--- src/rtl/fetch_sequencer.sv ---
// fetch_sequencer: multi-cycle FETCH/EXEC/MEM sequencer owning PC, NZCV, halt and timeout errors.
// Define FETCH_SEQUENCER_PERF_EN to add the retired/stall_cycles performance counters.
module fetch_sequencer #(
  parameter int ADDR_W = 32,
  parameter logic [ADDR_W-1:0] PC_RESET = '0,
  parameter int TIMEOUT = 15
) (
  input  logic              clk,
  input  logic              reset,
  input  logic              clk_en,
  output logic [ADDR_W-1:0] imem_a,
  output logic              imem_en,
  input  logic              imem_ready,
  input  logic [31:0]       imem_v,
  output logic [31:0]       instr,
  output logic              instr_valid,
  input  logic              dec_branch,
  input  logic [3:0]        dec_cond,
  input  logic              dec_ldst,
  input  logic              dec_halt,
  input  logic              dec_setflags,
  input  logic [3:0]        alu_flags,
  input  logic [ADDR_W-1:0] br_target,
  output logic              dmem_req,
  input  logic              dmem_ready,
  output logic              wb_en,
  output logic [ADDR_W-1:0] pc,
  output logic [3:0]        pstate,
  output logic [1:0]        error_indicator
`ifdef FETCH_SEQUENCER_PERF_EN
  ,
  output logic [31:0]       retired,
  output logic [31:0]       stall_cycles
`endif
);
  typedef enum logic [2:0] {FETCH, EXEC, MEM, HALT, ERROR} state_t;
  state_t state;
  logic [7:0] wait_cnt;
  logic [7:0] wait_next;
  logic timed_out;
  logic n, z, c, v;
  logic base;
  logic taken;
  logic [ADDR_W-1:0] pc_seq;
  assign {n, z, c, v} = pstate;
  assign imem_a = pc;
  assign imem_en = state == FETCH;
  assign instr_valid = state == EXEC || state == MEM;
  assign dmem_req = state == MEM;
  assign wait_next = wait_cnt + 8'd1;
  assign timed_out = wait_next == 8'(TIMEOUT);
  assign pc_seq = pc + ADDR_W'(4);
  // Odd condition codes are the negation of the even code below them.
  always_comb begin
    base = 1'b1;
    case (dec_cond[3:1])
      3'd0: base = z;
      3'd1: base = c;
      3'd2: base = n;
      3'd3: base = v;
      3'd4: base = c & ~z;
      3'd5: base = n == v;
      3'd6: base = ~z & (n == v);
      default: base = 1'b1;
    endcase
    taken = dec_branch & (base ^ dec_cond[0]);
  end
  assign wb_en = clk_en & ((state == EXEC & ~dec_halt & ~dec_ldst) | (state == MEM & dmem_ready));
  always_ff @(posedge clk) begin
    if (reset) begin
      state <= FETCH;
      pc <= PC_RESET;
      pstate <= '0;
      error_indicator <= 2'b00;
      instr <= 32'hC800_0000;
      wait_cnt <= '0;
`ifdef FETCH_SEQUENCER_PERF_EN
      retired <= '0;
      stall_cycles <= '0;
`endif
    end else if (clk_en) begin
`ifdef FETCH_SEQUENCER_PERF_EN
      if ((state == EXEC && (dec_halt || !dec_ldst)) || (state == MEM && dmem_ready))
        retired <= retired + 32'(retired != '1);
      if ((state == FETCH && !imem_ready) || (state == MEM && !dmem_ready))
        stall_cycles <= stall_cycles + 32'(stall_cycles != '1);
`endif
      case (state)
        FETCH: begin
          if (imem_ready) begin
            instr <= imem_v;
            state <= EXEC;
            wait_cnt <= '0;
          end else if (timed_out) begin
            error_indicator <= 2'b10;
            state <= ERROR;
            wait_cnt <= '0;
          end else wait_cnt <= wait_next;
        end
        EXEC: begin
          wait_cnt <= '0;
          if (dec_halt) begin
            error_indicator <= 2'b01;
            state <= HALT;
          end else begin
            if (dec_setflags) pstate <= alu_flags;
            if (dec_ldst) state <= MEM;
            else begin
              state <= FETCH;
              pc <= taken ? br_target & ~ADDR_W'(3) : pc_seq;
            end
          end
        end
        MEM: begin
          if (dmem_ready) begin
            pc <= pc_seq;
            state <= FETCH;
            wait_cnt <= '0;
          end else if (timed_out) begin
            error_indicator <= 2'b11;
            state <= ERROR;
            wait_cnt <= '0;
          end else wait_cnt <= wait_next;
        end
        default: ;
      endcase
    end
  end
endmodule
--- config.mk ---
export PLATFORM = ihp-sg13g2
export DESIGN_NAME = fetch_sequencer
export DESIGN_NICKNAME = d
export VERILOG_FILES = /design/src/rtl/fetch_sequencer.sv
export SDC_FILE = /design/constraint.sdc
export NUM_CORES = 1
export LEC_CHECK = 0
export ABC_AREA = 1
export BUFFER_PORTS_ARGS = -buffer_cell sg13g2_buf_2
export CORE_AREA = 35 35 158 161
export CTS_CLUSTER_SIZE = 8
export DETAILED_ROUTE_END_ITERATION = 16
export DIE_AREA = 0 0 193 196
export MAX_ROUTING_LAYER = Metal4
export PLACE_DENSITY = 0.87
export SLEW_MARGIN = 5
export SYNTH_ARGS = -nofsm -noshare
export SYNTH_HDL_FRONTEND = slang
export SYNTH_SLANG_ARGS = --single-unit
--- constraint.sdc ---
create_clock -name clk -period 5.3 [get_ports clk]
set_input_delay 0 -clock clk [delete_from_list [all_inputs] [get_ports clk]]
set_output_delay 0 -clock clk [all_outputs]
set_load 0.02 [all_outputs]
# == Word level (Yosys, flattened, before mapping) ==
# Cells that the tools add are included.
# totals
reg_bits,81
word_cells,70
output_inout_bits,106
input_bits,81
# op_classes
mux,22
bitwise_logic,12
n_eq_ne,18
n_addsub,2
reduce_logical,10
# ops
op,count
32-bit 2-to-1 mux,4
32-bit one-hot mux with 2 select lines,1
32-bit by 3-bit adder with 32-bit output (second input constant),1
8-bit 2-to-1 mux,3
8-bit one-hot mux with 3 select lines,1
2-bit 2-to-1 mux,7
2-bit inequality test (second input constant),5
3-bit by 2-bit == test with 1-bit output (second input constant),3
3-bit == test (second input constant),3
3-bit 2-to-1 mux,3
3-bit one-hot mux with 3 select lines,1
8-bit by 1-bit adder with 8-bit output (second input constant),1
8-bit by 4-bit == test with 1-bit output (second input constant),1
1-bit AND,7
1-bit one-hot mux with 7 select lines,1
7-bit AND reduction,1
3-bit by 1-bit == test with 1-bit output (second input constant),2
3-bit zero test,2
2-bit by 1-bit inequality test with 1-bit output (second input constant),3
2-bit one-hot mux with 3 select lines,1
5-bit AND reduction,1
4-bit AND reduction,1
1-bit inverter,3
3-bit AND reduction,1
7 further kinds,7

# == Depth between registers and ports, before layout ==
# Gate-level depths: netlist of the first run.
# logic_depth
depth_word,9
mapped_depth,15
depth_no_buf,15

# == Worst setup path after synthesis of the first run ==
# OpenSTA, ideal clock, no wires.
# synth_path
kind,reg-to-reg
from,"register pc[2], in the netlist imem_a[2]"
to,"register pc[25], in the netlist imem_a[25]"
synth_period_minus_slack_ns,2.012
setup_time_ns,0.124
required_ns,5.176
path_stages_with_launch,15
setup_slack_ns,3.288
arrival_time_ns,1.887
n_path_buf,0
path_cell_list,dfrbpq_1 nand3_1 nor3_2 nand4_1 nor3_2 nand4_1 nor3_2 nand4_1 nor3_2 nand2_2 nor2_2 nor2_1 o21ai_1 nand2b_2 a21oi_2
# synth_between
elab_chain_len,5
elab_cells_between_ends,6
cone_classes,add/sub: 1; mux: 5
# synth_rtl
item,line_no,text
from (decl),27,"output logic [ADDR_W-1:0] pc,"
from (signal assigned),110,pc <= taken ? br_target & ~ADDR_W'(3) : pc_seq;
from (signal assigned),116,pc <= pc_seq;
32-bit by 3-bit adder with 32-bit output *,52,assign pc_seq = pc + ADDR_W'(4);
32-bit 2-to-1 mux,110,
32-bit 2-to-1 mux,107,if (dec_ldst) state <= MEM;
32-bit 2-to-1 mux,102,if (dec_halt) begin
32-bit one-hot mux with 2 select lines *,88,case (state)
# Every way passes the cells marked *; elsewhere a longest branch is shown, timed or not. The select of a mux whose other input is x is not followed.
# A chain may end at the register's enable or synchronous reset.

# == Final worst setup path of the first run ==
# layout_path
from,"register pc[2], in the netlist imem_a[2]"
to,"register pc[28], in the netlist imem_a[28]"
# Same word-level chain as after synthesis.

==> impl_results.md, run 1 <==
* DRT iter0 DRCs at 363
* Worst Path Max Fanout at 7
* Die Wd at 193 um
* Initial antenna violation count at 0
* Cts hold-fix bufs at 74
* Root Driver: buf_4
* WP data arrival at 2680 ps
* Failing checks: fanout limit
* Worst flop-to-flop path startpoint: imem_a[2]
* Wire per inst at 29.01 um
* Gpl congestion at 0.7529
* Io pins at 187
* Int Power at 1.147 mW
* IR drop worst, VDD at 3474 uV
* Placed Area at 10110 sq um
* Clk sinks at 79
* P_leak at 299.1 nW
* CP required at 5510 ps
* Worst-path clk slew at 40 ps
* Total global routing track utilization at 12.43%
* CP Launch Type: flip-flop
* CP Launch Point: imem_a[2]
* Largest net degree at the start of global routing at 17
* Skew final at 9.913 ps
* Gr ovfl total at 0
* Slew margin rel. at 84.76%
* Fin Hold WS at 55.06 ps
* Via density at 5.665
* Syn Inst Count at 586
* DR pass1 iterations at 5
* Row count at 32
* Die span in y at 196 um
* Library cells used by synthesis at 29
* TAP cells at 0
* Maxcap violations at 0
* Fmax at 0.4051 GHz
* Max Root-Sink Buffers at 2
* Logic pwr share at 13.0%
* PD cells at 121.4 nW/um^2
* Mapped Avg Cell Area at 13.82 sq um
* CTS tree: done
* CTS Buf Count at 17
* Cts repair resizes at 0
* Antenna Violating Nets Remaining at 0
* DP HPWL at 18.68 mm
* Final #Nets at 993
* Pre-CTS setup slack at 2896 ps
* Sequential share of power at 59.9%
* Pins Over Slew Limit at 0
* Max-fanout violation count at 1
* Critical path class: flip-flop to flip-flop
* First-pass GRT wire length at 38.20 mm
* Vias in the first global route at 4979
* R2R Path End: imem_a[28]
* Hold/Removal Path Class: input port to flip-flop
* Critical Path End Type: flip-flop
* Setup TNS at 0 ps
* Final setup viols at 0
* R2R depth at 15
* Period utilization at 46.58%
* YS warnings at 1
* Worst skew pair latency at 340 ps
* Netlist Area Pre-Place at 8098 sq um
* Post-layout min period at 2469 ps
* Vias after detailed routing at 5161
* P&R area growth vs syn at 44.72%
* Sw Share at 19.34%
* Setup slack, reg-to-reg at 2830 ps
* Clk pwr share at 27.1%
* Least-Margin Pin Slew at 382.2 ps
* IO buf count at 180
* Status: complete, but fails checks
* Synthesis-stage register bit count at 79
* Final WL at 26.43 mm
* Design Area, Final at 11720 sq um
* DRC violations left at 0
* Final Hold Viols at 0
* Fill cells at 565
* Share of cells above drive strength 1 at 23.38%
* Post-layout util at 78.85%
* Final worst setup slack at 2831 ps
* Register area share after synthesis at 47.79%
* ANT cells at 0
* P_sw at 0.2750 mW
* CP endpoint: imem_a[28]
* Starting density of the core at 54.48%
* RSZ-0062 raised after global routing: no
* Setup Buffers After CTS at 0
* Core Area at 14860 sq um
* H-tree level count at 4
* Full die area at 37830 sq um
## layout make-up
cell class                      count  area (sq um)  share of cell area [%]
Clock inverter                      1         5.443                 0.04645
Timing Repair Buffer              289          3095                   26.41
Inverter                           94         513.5                   4.381
Clock buffer                       17         391.9                   3.344
Multi-Input combinational cell    348          3241                   27.65
Sequential cell                    79          3870                   33.02
Tie cell                           83         602.4                   5.140
## cells in the mapped netlist (all sizes together)
| library cell | n | share of area [%] |
|---|---|---|
| xnor2 | 6 | 1.1 |
| buf | 63 | 5.7 |
| dfrbpq | 79 | 48 |
| tielo | 1 | 0.090 |
| tiehi | 1 | 0.090 |
| nand2 | 73 | 6.6 |
| nor2 | 25 | 2.3 |
| nand2b | 14 | 1.6 |
| nand4 | 8 | 1.1 |
| a221oi | 10 | 1.8 |
| nand3 | 21 | 2.4 |
| or2 | 1 | 0.11 |
| o21ai | 73 | 8.2 |
| a22oi | 3 | 0.40 |
| nor3 | 14 | 2.5 |
| a21o | 7 | 1.1 |
| nor4 | 1 | 0.13 |
| nor2b | 2 | 0.22 |
| a21oi | 83 | 9.4 |
| inv | 94 | 6.3 |
| and2 | 1 | 0.11 |
| xor2 | 6 | 1.1 |
## critical path, stage by stage (launching register included)
cell and delay [ps]:
dfrbpq_1 260, nand2_1 120, nor3_2 110, nand4_1 220
nor3_2 140, nand4_1 220, nor3_2 130, nand3_1 190
nor3_2 170, nand3_1 230, nor3_2 210, nand2_1 100
nand2_1 50, nand3_1 80, nand2_1 50, a21oi_1 50
## cell families (layout without fill, tap and decap cells)
| logic type | after synthesis | count (layout) | share of synthesized area, % |
|---|---|---|---|
| xor+xnor | 12 | 12 | 2.151 |
| other cells | 2 | 83 | 0.1793 |
| flops | 79 | 79 | 47.79 |
| buf+inv | 157 | 401 | 12.01 |
| simple gates | 160 | 160 | 17.03 |
| compound gates | 176 | 176 | 20.84 |
## registers in the layout (all words and copies together) (netlist names)
name,cells
imem_a,30
instr,32
pstate,4
state,3
error_indicator,2
wait_cnt,8
## power groups by stage
stage	registers (mW)	logic, mW	clock network (mW)
2_1_floorplan	0.869	0.0676	0
3_3_place_gp	0.857	0.139	0
3_5_place_dp	0.858	0.142	0
4_1_cts	0.850	0.176	0.389
5_1_grt	0.853	0.200	0.411
6_report	0.852	0.185	0.385
## layout by cell type, fill, tap and decap left out, drive strengths merged
| cell | n |
|---|---|
| a21o | 7 |
| a21oi | 83 |
| a221oi | 10 |
| a22oi | 3 |
| and2 | 1 |
| buf | 232 |
| dfrbpq | 79 |
| dlygate4sd3 | 74 |
| inv | 95 |
| nand2 | 73 |
| nand2b | 14 |
| nand3 | 21 |
| nand4 | 8 |
| nor2 | 25 |
| nor2b | 2 |
| nor3 | 14 |
| nor4 | 1 |
| o21ai | 73 |
| or2 | 1 |
| tiehi | 79 |
| tielo | 4 |
| xnor2 | 6 |
| xor2 | 6 |
## metal layers
metal	routed length [um]	global-route usage, %
Metal3	11090	13.02
Metal2	13850	23.64
Metal4	1498	0.4774
Metal5	0	-
## through the flow
step	total power, mW	std cells
2_1_floorplan	0.9362	667
3_3_place_gp	0.9958	819
3_5_place_dp	1.000	819
4_1_cts	1.415	911
5_1_grt	1.464	911
6_report	1.422	911
## worst min-delay path by stage
stage	start	endpoint	cells after the start
finish	imem_ready	state[0]	5
global route	dec_halt	state[0]	5
CTS	imem_ready	state[0]	5
detailed placement	imem_v[4]	instr[4]	3
global placement	imem_v[0]	instr[0]	3
floorplan	imem_v[20]	instr[20]	2
(Power assumes the default switching activity.)
==> run 2, diff against run 1 <==
CORE_AREA = 35 35 163 166   (was 35 35 158 161)
DIE_AREA = 0 0 198 201   (was 0 0 193 196)
PLACE_DENSITY = 0.81   (was 0.87)
clock period = 2.4 ns   (was 5.3 ns; I/O delays follow)
==> run 2 against run 1 <==
Compared with the run above: the flow still finishes with violations (fanout limit); setup slack got worse by 2700 ps; clock power rose by 120%; flip-flop and latch count did not move; non-clock buffer count rose by 12; cell count rose by 1.3%; first-iteration DRC count fell by 28%; critical path type unchanged; largest power group unchanged.
==> impl_results.md, run 2 (synthesis results as in run 1) <==
* Status: complete, but fails checks
* Failing checks: fanout limit
* Wire per inst at 26.28 um
* Worst skew pair latency at 330 ps
* TAP cells at 0
* Largest net degree at the start of global routing at 17
* Final Hold Viols at 0
* P_leak at 351.7 nW
* Starting density of the core at 50.84%
* Final #Nets at 1005
* Least-Margin Pin Slew at 301.6 ps
* CP Launch Type: flip-flop
* Worst-path clk slew at 30 ps
* Pwr Total at 3.118 mW
* Cts repair resizes at 0
* Slowest stage delay, CP at 250 ps
* Fill cells at 675
* Gr ovfl total at 0
* Maxcap violations at 0
* Share of cells above drive strength 1 at 23.51%
* IR drop worst, VDD at 2710 uV
* H-tree level count at 4
* CP max-delay cell: dfrbpq_1
* Setup TNS at 0 ps
* DRT iter0 DRCs at 263
* Top reg by flops: instr
* Multi-input logic area at 3241 sq um
* Worst flop-to-flop path startpoint: imem_a[2]
* Core Area at 15930 sq um
* Max-fanout violation count at 1
* Setup slack, reg-to-reg at 180 ps
* Storage cell area at 3870 sq um
* HP Start: imem_ready
* Period utilization at 92.48%
* P&R area growth vs syn at 46.18%
* Family with the most delay on the worst path: simple AND/OR/NAND/NOR gates
* Via density at 5.290
* Total global routing track utilization at 10.84%
* Max FFs per register at 32
* Max Root-Sink Buffers at 2
* Clk sinks at 79
* Commonest non-fill, non-tap cell in the layout: buf_2
* Post-layout util at 74.32%
* First-pass GRT wire length at 34.71 mm
* Critical Path End Type: flip-flop
* Routed length on Metal2 at 12.59 mm
* Slew margin rel. at 87.97%
* Die span in y at 201 um
* Critical path class: flip-flop to flip-flop
* Hold/Removal Path Class: input port to flip-flop
* Metal4 routed WL at 778 um
* Root Driver: buf_4
* Vias in the first global route at 4686
* Antenna Violating Nets Remaining at 0
* Row count at 33
* Final worst setup slack at 180.5 ps
* Commonest cells after routing, fill and taps aside: buf_2 (183), inv_1 (94), a21oi_1 (82)
* Skew final at 4.755 ps
* Post-layout min period at 2220 ps
* IO buf count at 180
* CP most frequent cell: nor3_2
* CP required at 2600 ps
* WP data arrival at 2420 ps
* Io pins at 187
* PD cells at 263.4 nW/um^2
* Final setup viols at 0
* DR pass1 iterations at 4
* CP bufs+invs at 1
* DRC violations left at 0
* Worst Path Max Fanout at 7
* DP HPWL at 18.93 mm
* ANT cells at 0
* CTS Buf Count at 17
* Fmax at 0.4505 GHz
* Worst hold stages at 5
* Pins Over Slew Limit at 0
* Initial antenna violation count at 0
* R2R Path End: imem_a[28]
* Die Wd at 198 um
* Pre-CTS setup slack at 163.1 ps
* DR WL Metal3 at 10.89 mm
* Full die area at 39800 sq um
* R2R depth at 15
* Final WL at 24.26 mm
* Gpl congestion at 0.7600
* Vias after detailed routing at 4883
* Hold EP: error_indicator[1]
* CTS tree: done
* Fin Hold WS at 56.29 ps
* Critical-path cell list: nand2_1 > nor3_2 > nand4_1 > nor3_2 > nand4_1 > nor3_2 > nand3_1 > nor3_2 > nand3_1 > buf_4 > nor3_2 > nand3_1 > nand3_1 > nand2_1 > a21oi_1
[run 2: cell types whose count changed in the layout (fill, tap and decap cells not counted)]
cell           delta
buf_1             +6
dlygate4sd3_1     +2
buf_2             +3
buf_4             +1
[run 2: stage by stage]
stage	instances	area, sq um
finish	923	11840
floorplan	667	8686
global route	923	11840
global placement	825	10160
CTS	919	11800
detailed placement	825	10160
[run 2: worst max-delay path by stage]
stage | end | from | cells past startpoint
2_1_floorplan | imem_a[25] | imem_a[2] | 14
3_3_place_gp | imem_a[28] | imem_a[2] | 15
3_5_place_dp | imem_a[28] | imem_a[2] | 14
4_1_cts | imem_a[28] | imem_a[2] | 14
5_1_grt | imem_a[27] | imem_a[2] | 15
6_report | imem_a[28] | imem_a[2] | 15
[run 2: power by group]
part | switching, mW | internal (mW)
Combinational | 0.220 | 0.184
Sequential | 0.0270 | 1.85
Clock | 0.333 | 0.503
Total | 0.580 | 2.54
[run 2: layout make-up]
type	instances	area share [%]
inverters	94	4.338
clock inverters	1	0.04598
clock buffers	17	3.311
repair buffers	301	27.15
multi-input cells	348	27.38
tie cells	83	5.089
flip-flops and latches	79	32.69
[run 2: layer usage]
layer   vias up  part of all wire, %  track usage, %
Metal5        -                    0               -
Metal4        0                  3.2          0.1000
Metal3      142                   45           12.41
Metal2     2202                   52           19.56
Metal1     2539                    -               -
[run 2: what timing repair did]
item                                    in CTS  in global routing
endpoints found under the setup margin       0                  8
hold endpoints to repair                    71                  0
setup buffers                                0                  4
hold buffers                                76                  0
[run 2: worst register-to-register path, stage delays in order, from the launching register on]
cell and delay [ps]:
dfrbpq_1 250, nand2_1 110, nor3_2 110, nand4_1 190
nor3_2 130, nand4_1 190, nor3_2 120, nand3_1 180
nor3_2 160, nand3_1 130, buf_4 100, nor3_2 140
nand3_1 110, nand3_1 60, nand2_1 50, a21oi_1 60
==> run 3, diff against run 2 <==
CORE_AREA = 35 35 161 164   (was 35 35 163 166)
CTS_BUF_LIST = sg13g2_buf_2 sg13g2_buf_4 sg13g2_buf_8   (was not set)
DIE_AREA = 0 0 196 199   (was 0 0 198 201)
PLACE_DENSITY = 0.83   (was 0.81)
==> run 3 against run 2 <==
Compared with the run above: the flow still finishes with violations (fanout limit); sequential power barely moved; clock skew rose by 0.76 ps; clock power rose by 1%; global-route usage rose by 0.87 points; fmax rose by 0.34%; largest cell class unchanged; largest power group unchanged; highest routed layer unchanged.
==> impl_results.md, run 3 (synthesis results as in run 1) <==
* Status: complete, but fails checks
* Failing checks: fanout limit
* Skew final at 5.511 ps
* First-pass GRT wire length at 36.96 mm
* Gr ovfl total at 0
* Pre-CTS setup slack at 105.0 ps
* Die span in y at 199 um
* Maxcap violations at 0
* Largest net degree at the start of global routing at 17
* Top reg by flops: instr
* TAP cells at 0
* DR pass1 iterations at 4
* Setup TNS at 0 ps
* H-tree level count at 4
* Commonest cells after routing, fill and taps aside: buf_2 (181), inv_1 (94), a21oi_1 (82)
* Hold/Removal Path Class: input port to flip-flop
* Least-Margin Pin Slew at 357.6 ps
* Fin cells at 930
* DRC violations left at 0
* Final worst setup slack at 188.1 ps
* Worst Path Max Fanout at 7
* Total global routing track utilization at 11.71%
* Fmax at 0.4521 GHz
* Root Driver: buf_4
* Family with the most delay on the worst path: simple AND/OR/NAND/NOR gates
* Final WL at 25.76 mm
* CP Launch Type: flip-flop
* Final #Nets at 1012
* PD cells at 263.4 nW/um^2
* Io pins at 187
* WP data arrival at 2420 ps
* CP required at 2600 ps
* Gpl congestion at 0.7585
* CP most frequent cell: nor3_2
* Pwr Total at 3.131 mW
* P&R area growth vs syn at 46.78%
* Share of cells above drive strength 1 at 23.44%
* CP max-delay cell: dfrbpq_2
* Max Root-Sink Buffers at 2
* Placed Area at 10150 sq um
* Via density at 5.514
* Worst skew pair latency at 330 ps
* Wire per inst at 27.70 um
* Antenna Violating Nets Remaining at 0
* Core Area at 15690 sq um
* Vias after detailed routing at 5128
* Final Hold Viols at 0
* RSZ-0062 raised after global routing: no
* DRT iter0 DRCs at 300
* IO buf count at 180
* CTS Buf Count at 17
* Critical path class: flip-flop to flip-flop
* Starting density of the core at 51.62%
* Max FFs per register at 32
* CP bufs+invs at 0
* CTS tree: done
* Worst-path clk slew at 30 ps
* Vias in the first global route at 4873
* Slowest stage delay, CP at 220 ps
* Commonest non-fill, non-tap cell in the layout: buf_2
* Initial antenna violation count at 0
* P_leak at 329.4 nW
* Slew margin rel. at 85.74%
* DP HPWL at 18.98 mm
* Pins Over Slew Limit at 0
* Die Wd at 196 um
* ANT cells at 0
* Placed cells at 824
* Row count at 33
* Design Area, Final at 11890 sq um
* Post-layout min period at 2212 ps
* Critical Path End Type: flip-flop
* Final setup viols at 0
* Max-fanout violation count at 1
* Clk sinks at 79
* Period utilization at 92.16%
* IR drop worst, VDD at 4614 uV
* Full die area at 39000 sq um
* Critical-path cell list: nand3_1 > nor3_2 > nand4_1 > nor3_2 > nand4_1 > nor3_2 > nand4_1 > nor3_2 > nand2_2 > nor2_2 > nor2_1 > o21ai_1 > nand2b_2 > a21oi_2
[run 3: cell count changes in the layout (fill, tap and decap cells not counted)]
cell	before	now
buf_2	183	181
buf_1	41	50
buf_4	2	3
dlygate4sd3_1	76	75
dfrbpq_2	0	2
dfrbpq_1	79	77
[run 3: path summary, 6_finish.rpt]
| check | startpoint | end | slack [ps] | cells after the start |
|---|---|---|---|---|
| worst min register to register | wait_cnt[5] | wait_cnt[5] | 320 | 2 |
| worst max-delay path | imem_a[2] | imem_a[25] | 190 | 14 |
| worst min-delay path | imem_ready | state[0] | 60 | 5 |
| worst max register to register | imem_a[2] | imem_a[25] | 190 | 14 |
[run 3: stage by stage]
step / hold WS [ps] / util [%]
finish: 59.49 / 75.77
CTS: 33.62 / 75.04
floorplan: 99.49 / -
global route: 58.92 / 75.77
detailed placement: 168.9 / 64.70
global placement: 163.6 / 64.70
[run 3: final cells by class]
| cell class | count | area (sq um) |
|---|---|---|
| fill | 673 | 3801 |
| sequential | 79 | 3874 |
| multi-input combinational | 348 | 3241 |
| clock buffer | 17 | 391.9 |
| clock inverter | 1 | 5.443 |
| inverter | 94 | 513.5 |
| timing repair buffer | 308 | 3259 |
| tie | 83 | 602.4 |
[run 3: routing by layer]
metal   GRT usage (%)  routed length (um)  up-vias  share of wire, %
Metal1              -                   -     2557                 -
Metal2          21.88               13480     2349                52
Metal3          12.68               10900      222                42
Metal4         0.3127                1381        0               5.4
Metal5              -                   0        -                 0
[run 3: report_power, final]
| part | internal, mW | switching, mW |
|---|---|---|
| logic | 0.182 | 0.227 |
| clock network | 0.503 | 0.341 |
| registers | 1.85 | 0.0278 |
[run 3: repair_timing]
item,in CTS,in global routing
hold endpoints to repair,68,0
setup buffers,0,13
endpoints found under the setup margin,0,10
gates resized for setup,0,2
hold buffers,75,0
[run 3: tightest hold or removal path: stages]
cell     delay [ps]
buf_2            60
o21ai_1         130
o21ai_1          60
nand2_1          40
a21oi_1          60
